===== config.mk =====
export PLATFORM = asap7
export DESIGN_NAME = hazard_scoreboard
export DESIGN_NICKNAME = d
export VERILOG_FILES = /design/src/rtl/hazard_scoreboard.sv
export SDC_FILE = /design/constraint.sdc
export NUM_CORES = 1
export LEC_CHECK = 0
export ABC_CLOCK_PERIOD_IN_PS = 370
export BUFFER_PORTS_ARGS = -buffer_cell BUFx2_ASAP7_75t_R
export CORE_MARGIN = 1.2
export CORE_UTILIZATION = 55
export CORNER = BC
export CTS_CLUSTER_SIZE = 20
export DETAILED_ROUTE_END_ITERATION = 8
export GPL_ROUTABILITY_DRIVEN = 0
export PLACE_DENSITY = 0.84
export SYNTH_ARGS = -nofsm -noshare
export SYNTH_HDL_FRONTEND = slang
export SYNTH_SLANG_ARGS = --single-unit

===== constraint.sdc =====
# times in ps, capacitances in fF
create_clock -name clk -period 370 [get_ports clk]
set_clock_uncertainty 15 [all_clocks]
set_input_delay 74 -clock clk [delete_from_list [all_inputs] [get_ports clk]]
set_output_delay 74 -clock clk [all_outputs]
set_load 5 [all_outputs]

===== src/rtl/hazard_scoreboard.sv =====
// hazard_scoreboard
// Tracks the micro-instructions that have left decode and stalls decode when
// the instruction there would read a resource (W, CY, or a register) that a
// tracked instruction still has to write. It also reports a branch reaching
// stage BR_STAGE, the number of occupied stages, and a saturating count of
// stall cycles.
//
// Ports
//   clk, rst        clock, asynchronous active-high reset
//   dec_valid       micro-instruction present in decode
//   dec_a           source register index read by decode
//   dec_c           destination tag of decode (low REG_AW bits compared)
//   dec_t           T flags: [0] rd W, [1] wr W, [2] rd Rj, [3] wr Ri,
//                   [4] rd CY, [5] wr CY, [6] wr PC
//   advance         pipeline enable, 0 freezes the tracked stages
//   flush           drop every tracked entry
//   hold            stall decode this cycle (combinational)
//   branch_update   branch occupies stage BR_STAGE (combinational from state)
//   pending         number of valid tracked entries
//   stall_cnt       saturating count of cycles with hold=1
module hazard_scoreboard #(
  parameter int unsigned REG_AW   = 5,
  parameter int unsigned DEPTH    = 3,
  parameter int unsigned BR_STAGE = 1,
  parameter int unsigned SC_W     = 16
) (
  input  logic                         clk,
  input  logic                         rst,
  input  logic                         dec_valid,
  input  logic [REG_AW-1:0]            dec_a,
  input  logic [REG_AW:0]              dec_c,
  input  logic [6:0]                   dec_t,
  input  logic                         advance,
  input  logic                         flush,
  output logic                         hold,
  output logic                         branch_update,
  output logic [$clog2(DEPTH+1)-1:0]   pending,
  output logic [SC_W-1:0]              stall_cnt
);

  localparam int unsigned CW = REG_AW + 1;
  localparam int unsigned TW = 7;
  localparam int unsigned PW = $clog2(DEPTH + 1);

  localparam logic [TW-1:0] BR_T_A = 7'b1000001;
  localparam logic [TW-1:0] BR_T_B = 7'b1010000;

  // Entry 0 is the youngest; entry DEPTH-1 retires on the next advance.
  logic [DEPTH-1:0] r_valid;
  logic [CW-1:0]    r_c [DEPTH];
  logic [TW-1:0]    r_t [DEPTH];
  logic [SC_W-1:0]  r_stall_cnt;

  logic             w_hit;
  logic [PW-1:0]    w_pending;
  logic [DEPTH-1:0] w_unused_ctag;

  // Hazard search: decode only compares against tracked entries, so an
  // instruction that reads and writes the same resource never blocks itself.
  always_comb begin
    w_hit = 1'b0;
    for (int unsigned k = 0; k < DEPTH; k++) begin
      if (r_valid[k]) begin
        if ((dec_t[0] && r_t[k][1]) ||
            (dec_t[4] && r_t[k][5]) ||
            (dec_t[2] && r_t[k][3] && (dec_a == r_c[k][REG_AW-1:0]))) begin
          w_hit = 1'b1;
        end
      end
    end
  end

  assign hold = dec_valid & w_hit;

  // Population count of the occupied stages.
  always_comb begin
    w_pending = '0;
    for (int unsigned k = 0; k < DEPTH; k++) begin
      w_pending = w_pending + PW'(r_valid[k]);
    end
  end

  assign pending = w_pending;

  assign branch_update = r_valid[BR_STAGE] &&
                         ((r_t[BR_STAGE] == BR_T_A) || (r_t[BR_STAGE] == BR_T_B));

  // The tag's top bit is carried with the entry but never compared.
  always_comb begin
    for (int unsigned k = 0; k < DEPTH; k++) begin
      w_unused_ctag[k] = r_c[k][REG_AW];
    end
  end

  // Tracked stages: flush beats advance; a held decode enters as a bubble.
  always_ff @(posedge clk or posedge rst) begin
    if (rst) begin
      r_valid <= '0;
      for (int unsigned k = 0; k < DEPTH; k++) begin
        r_c[k] <= '0;
        r_t[k] <= '0;
      end
    end else if (flush) begin
      r_valid <= '0;
    end else if (advance) begin
      for (int unsigned k = 1; k < DEPTH; k++) begin
        r_valid[k] <= r_valid[k-1];
        r_c[k]     <= r_c[k-1];
        r_t[k]     <= r_t[k-1];
      end
      r_valid[0] <= dec_valid & ~w_hit;
      r_c[0]     <= dec_c;
      r_t[0]     <= dec_t;
    end
  end

  // Stall counter counts every held cycle, frozen or not, and saturates.
  always_ff @(posedge clk or posedge rst) begin
    if (rst) begin
      r_stall_cnt <= '0;
    end else if (hold && (r_stall_cnt != {SC_W{1'b1}})) begin
      r_stall_cnt <= r_stall_cnt + SC_W'(1);
    end
  end

  assign stall_cnt = r_stall_cnt;

endmodule


==> flow_summary.ini, run 1 <==
[pwr]
static-leakage-power_nw = 23.0
powerDensity_nw_per_um2 = 13700
power.total_mw = 0.641
vdd_drop_max_uv = 3210

[floorplanning]
ioPinCount = 43
starting_density_pct = 58.4
core-area_sq_um = 68.2
die_w_microns = 10.9
dieHeight_microns = 10.9
floorplan.die_area_sq_um = 119
placementRows = 30

[clock_tree]
cts_clk_pin_slew_worst_paths_ps = 31
cts_resized = 0
post-cts-setup-buffers = 0
clock_tree.htree_level_count = 2
cts.sink_count = 51
clkLatencyLatePin_ps = 42
clk_root_buffer_cell = BUFx2
cts_hold_repair.buffers = 0
cts_inserted_buffers = 5
cts_tree = done
max-clock-path-buffers = 2

[worst_setup_path]
setup.reg_to_reg.worst_slack_ps = 81
criticalPathCategory = flip-flop to primary output
cp_common_cell = AND3x1
cp_slowest_cell = DFFASRHQNx1
timing.critical_path.required_ps = 281
critPathLaunchType = flip-flop
worstSetupStartpoint = r_c[6]$_DFFE_PP0P_
r2r-start = stall_cnt[0]$_DFFE_PP0P_
crit_path_max_incr_delay_ps = 54
critPathCaptureType = primary output
crit_chain = XOR2x2 -> AND4x1 -> AND3x1 -> AND3x1 -> OR4x1 -> AND2x2 -> BUFx2
r2r-end = stall_cnt[6]$_DFFE_PP0P_
critical_path_arrival_ps = 234
endpoint = hold
ff2ff_path_depth = 7
crit_path_max_fanout = 3

[routing]
wl_m2_microns = 257
post_drt_via_cell_ratio = 6.61
drt.antenna.violating_nets = 0
drcViolationCount = 0
postRouteWirelength_microns = 709
drt-initial-drc-count = 100
routed-wl-m4_microns = 56
wl_per_cell_microns = 1.71
detailedRoute.firstPassIterationCount = 4
length_of_routed_m3_wiring_microns = 362
via_count = 2736

[synthesis]
yosys-top-cells-count = DFFASRHQNx1, INVx1, AND3x1, AOI21x1, OA21x2
yosys_warnings = 1
synth_cells = 266
netlist_area_sq_um = 39.9
yosys.cell_types.count = 29
synthDominantCellAreaShare_pct = 48.5
yosys-top-cells-area = DFFASRHQNx1, AOI21x1, AND3x1
synth_area_per_cell_sq_um = 0.150
synth_area_leader_cell = DFFASRHQNx1
postSynth.topFlopCell = DFFASRHQNx1
ys_async_sr_fraction_pct = 100
yosys.cell_count.top_type = DFFASRHQNx1
synth.ff_latch_count = 51
synth_seq_area_share_pct = 48.5

[cells_and_area]
filler_cells = 384
seq_area_sq_um = 19.3
antenna-diode-count = 0
finalInstanceArea_sq_um = 46.6
drive_above_1_share_pct = 27.7
multiInputGateArea_sq_um = 17.7
synthToLayoutAreaGrowth_pct = 16.8
layout.nets = 379
utilization_pct = 68.3

[placed_design]
port_buffers = 41
dp_hpwl_microns = 509
placedInstanceArea_sq_um = 46.1

[global_routing]
globalRoute.totalOverflow = 0
gr-usage-all-layers_pct = 7.41
grt_start_max_net_pins = 52
grt_pass1_wl_microns = 1180
first_global_vias = 2561

[sta]
grt_setup_unrepaired = no
slew-limit-headroom_pct = 53.8
final.period_utilization_pct = 87.3
timing_max_transition_violations_final = 0
finalCriticalPeriod_ps = 323
clock.fmax_mhz = 3090
setup_violations = 0
max_slew.worst_pin.slew_ps = 148
timing.final.hold_violations = 0
timing.setup.tns_ps = 0

[min_path]
worstHoldPathCells = 1
path_type_of_the_worst_min_delay_path = flip-flop to flip-flop

[flow_run]
drv.max_cap_violation_count = 0

[run_status]
status = completed
==> stage by stage <==
step	hold slack, ps	setup WS (ps)	std cells
2_1_floorplan	22.7	62.3	316
3_3_place_gp	24.4	54.8	408
3_5_place_dp	24.3	52.6	408
4_1_cts	25.5	46.3	414
5_1_grt	26.2	40.0	414
6_report	25.8	46.9	414
==> worst min path at each step <==
stage	to	slack, ps	startpoint
2_1_floorplan	r_t[9]$_DFFE_PP0P_	23	r_t[9]$_DFFE_PP0P_
3_3_place_gp	r_t[13]$_DFFE_PP0P_	24	r_t[13]$_DFFE_PP0P_
3_5_place_dp	r_t[9]$_DFFE_PP0P_	24	r_t[9]$_DFFE_PP0P_
4_1_cts	r_t[9]$_DFFE_PP0P_	25	r_t[9]$_DFFE_PP0P_
5_1_grt	r_t[9]$_DFFE_PP0P_	26	r_t[9]$_DFFE_PP0P_
6_report	r_t[13]$_DFFE_PP0P_	26	r_t[13]$_DFFE_PP0P_
==> logic make-up (layout without fill, tap and decap cells) <==
kind of cell / Yosys count / after routing / share of synthesized area [%]
AO/OA/AOI/OAI: 59 / 59 / 16.4
XOR/XNOR: 21 / 21 / 8.56
adder cells (fa/ha/maj): 1 / 1 / 0.512
buffers and inverters: 54 / 92 / 7.13
flip-flops: 51 / 51 / 48.5
other: 1 / 51 / 0.110
AND/OR/NAND/NOR: 79 / 79 / 18.8
==> worst max-delay path, delay by kind of cell, from the launching register on <==
family                    cells  cell delay [ps]
buffers and inverters         1               19
xor gates and xnor gates      1               29
and+or+nand+nor               5               90
DFF                           1               54
==> metal layers <==
| layer | up-vias | part of all wire [%] | global-route usage (%) |
|---|---|---|---|
| M1 | 1008 | - | - |
| M6 | 0 | 0 | 0 |
| M7 | - | 0 | 0 |
| M2 | 1517 | 36 | 16.4 |
| M3 | 172 | 51 | 15.1 |
| M4 | 39 | 7.9 | 2.06 |
| M5 | 0 | 4.5 | 2.61 |
==> layout by cell type, fill, tap and decap left out, drive strengths merged <==
cell       count
OR5            2
XOR2           9
NAND3          3
OA211          3
NAND2         14
BUF           52
NOR2           5
OR3            3
AO221          1
AND5           1
INV           40
AND2           5
AO22           3
TIEHI         51
XNOR2         12
OAI22          2
AO21           9
OA21          18
OR2            1
AOI22          2
DFFASRHQN     51
AOI21         21
AND4          12
FA             1
AND3          27
OR4            6
==> where the power goes <==
| part | internal, mW | total [mW] | leakage (nW) | switching, mW |
|---|---|---|---|---|
| clock network | 0.0219 | 0.0829 | 0.261 | 0.0610 |
| logic | 0.117 | 0.252 | 16.5 | 0.135 |
| registers | 0.254 | 0.306 | 6.23 | 0.0516 |
| total | 0.392 | 0.641 | 23.0 | 0.248 |
==> sequential cells by signal (all words and copies together) (netlist names) <==
signal	cells
r_t	17
r_valid	3
r_c	15
stall_cnt	16
==> final cells by class <==
class | count | area share [%]
well taps | 60 | 3.76
inverters | 40 | 3.76
clock buffers | 6 | 0.939
flip-flops and latches | 51 | 41.5
repair buffers | 46 | 7.36
tie cells | 51 | 4.79
multi-input cells | 160 | 37.9
Note: power is estimated with default switching activity, not from simulation.
==> run 2, diff against run 1 <==
--- a/config.mk
+++ b/config.mk
@@ -13,6 +13,7 @@
 export CTS_CLUSTER_SIZE = 20
 export DETAILED_ROUTE_END_ITERATION = 8
 export GPL_ROUTABILITY_DRIVEN = 0
+export HOLD_SLACK_MARGIN = 10.0
 export PLACE_DENSITY = 0.84
 export SYNTH_ARGS = -nofsm -noshare
 export SYNTH_HDL_FRONTEND = slang
==> constraint.sdc (replaced) <==
# times in ps, capacitances in fF
create_clock -name clk -period 370 [get_ports clk]
set_clock_uncertainty 15 [all_clocks]
set_input_delay 74 -clock clk [delete_from_list [all_inputs] [get_ports clk]]
set_output_delay 74 -clock clk [all_outputs]
set_load 0.5 [all_outputs]
==> flow_summary.ini, run 2 (synthesis results as in run 1) <==
[worst_setup_path]
setup.reg_to_reg.worst_slack_ps = 81
timing.critical_path.required_ps = 281
cp_slowest_cell = DFFASRHQNx1
critPathLaunchType = flip-flop
critPathCaptureType = primary output
timing.critical_path.buf_inv = 1
criticalPathCategory = flip-flop to primary output
ff2ff_path_depth = 7
crit_path_max_incr_delay_ps = 55
r2r-start = stall_cnt[0]$_DFFE_PP0P_
r2r-end = stall_cnt[4]$_DFFE_PP0P_
cp_common_cell = AND3x1
crit_path_max_fanout = 3
worst_path_dominant_cell_family = simple AND/OR/NAND/NOR gates
critical_path_arrival_ps = 229
crit_chain = XOR2x2 -> AND4x1 -> AND3x1 -> AND3x1 -> OR4x1 -> AND2x2 -> BUFx2

[sta]
whs_ps = 25.8
timing.setup.tns_ps = 0
finalCriticalPeriod_ps = 318
max_slew.worst_pin.slew_ps = 126
timing.final.hold_violations = 0
grt_setup_unrepaired = no
setup_violations = 0
slew-limit-headroom_pct = 60.8
timing_max_transition_violations_final = 0
clock.fmax_mhz = 3140
final.period_utilization_pct = 86.1

[min_path]
worst_hold_path.endpoint = r_t[13]$_DFFE_PP0P_
path_type_of_the_worst_min_delay_path = flip-flop to flip-flop
worstHoldPathCells = 1
hold_path.startpoint = r_t[13]$_DFFE_PP0P_

[floorplanning]
placementRows = 30
starting_density_pct = 58.4
floorplan.die_area_sq_um = 119
ioPinCount = 43
dieHeight_microns = 10.9
core-area_sq_um = 68.2
die_w_microns = 10.9

[cells_and_area]
antenna-diode-count = 0
flip_flop_count_of_the_largest_register_all_copies_and_words_added = 17
top_register = r_t
synthToLayoutAreaGrowth_pct = 17.7
drive_above_1_share_pct = 27.9
layout.nets = 379
layout.cells.most_common_list = DFFASRHQNx1, TIEHIx1, BUFx2

[pwr]
vdd_drop_max_uv = 2820
seq_power_share_pct = 49.1
comb_power_share_pct = 32.9
power.net_switching_mw = 0.203
swShare_pct = 32.7
static-leakage-power_nw = 23.3
clock_power_share_pct = 18.0
internal-power_mw = 0.418
powerDensity_nw_per_um2 = 13300

[global_routing]
grt_pass1_wl_microns = 1160
gr-usage-all-layers_pct = 7.20
globalRoute.totalOverflow = 0
first_global_vias = 2588
grt_start_max_net_pins = 52

[routing]
drcViolationCount = 0
wl_per_cell_microns = 1.66
post_drt_via_cell_ratio = 6.51
via_count = 2700
drt.antenna.violating_nets = 0
postRouteWirelength_microns = 690
detailedRoute.firstPassIterationCount = 3
drt-initial-drc-count = 70

[clock_tree]
post-cts-setup-buffers = 0
cts_tree = done
cts_clk_pin_slew_worst_paths_ps = 33
clkLatencyLatePin_ps = 42
max-clock-path-buffers = 2
clock_tree.htree_level_count = 2
cts_hold_repair.buffers = 0
clk_root_buffer_cell = BUFx2
cts.sink_count = 51
cts_inserted_buffers = 5
cts_resized = 0

[flow_run]
drv.max_cap_violation_count = 0

[run_status]
status = completed

[placed_design]
dp_hpwl_microns = 496
port_buffers = 41
-- run 2: area by class of cell --
class                      instances  area (sq um)
timing repair buffer              46          3.43
multi-input combinational        160          17.7
clock buffer                       7         0.773
inverter                          40          1.75
fill                             381          21.3
tap                               60          1.75
sequential                        51          19.3
tie                               51          2.23
-- run 2: power by group through the flow --
stage               Combinational (mW)  Clock, mW  Sequential, mW
floorplan                        0.156          0           0.306
finish                           0.204      0.112           0.305
global placement                 0.202          0           0.310
detailed placement               0.204          0           0.311
global route                     0.215      0.119           0.308
CTS                              0.205      0.113           0.305
-- run 2: how the worst max path moves through the flow --
stage                                  start    to  slack (ps)  cells after the start
after floorplan                     dec_a[0]  hold          70                      7
after global placement              dec_a[0]  hold          62                      8
after detailed placement            dec_a[0]  hold          61                      8
after CTS                 r_c[6]$_DFFE_PP0P_  hold          52                      7
after global routing      r_c[6]$_DFFE_PP0P_  hold          44                      7
final                     r_c[6]$_DFFE_PP0P_  hold          52                      7
-- run 2: metal layers --
metal | global-route usage (%) | share of wire (%) | vias to the layer above | wire [microns]
M1 | - | - | 1010 | -
M2 | 15.7 | 36 | 1485 | 245
M3 | 14.7 | 51 | 171 | 349
M5 | 3.16 | 5.1 | 0 | 35
M6 | 0 | 0 | 0 | 0
M7 | 0 | 0 | - | 0
M4 | 1.56 | 8.7 | 34 | 60
-- run 2: per-stage QoR --
step	std cells	cell area [sq um]	total power [mW]	util, %	setup slack (ps)
floorplan	316	42.1	0.462	-	69.7
global placement	408	46.1	0.512	67.6	61.7
detailed placement	408	46.1	0.515	67.6	60.5
CTS	415	46.9	0.623	68.8	51.9
global route	415	46.9	0.642	68.8	44.0
finish	415	46.9	0.622	68.8	51.6
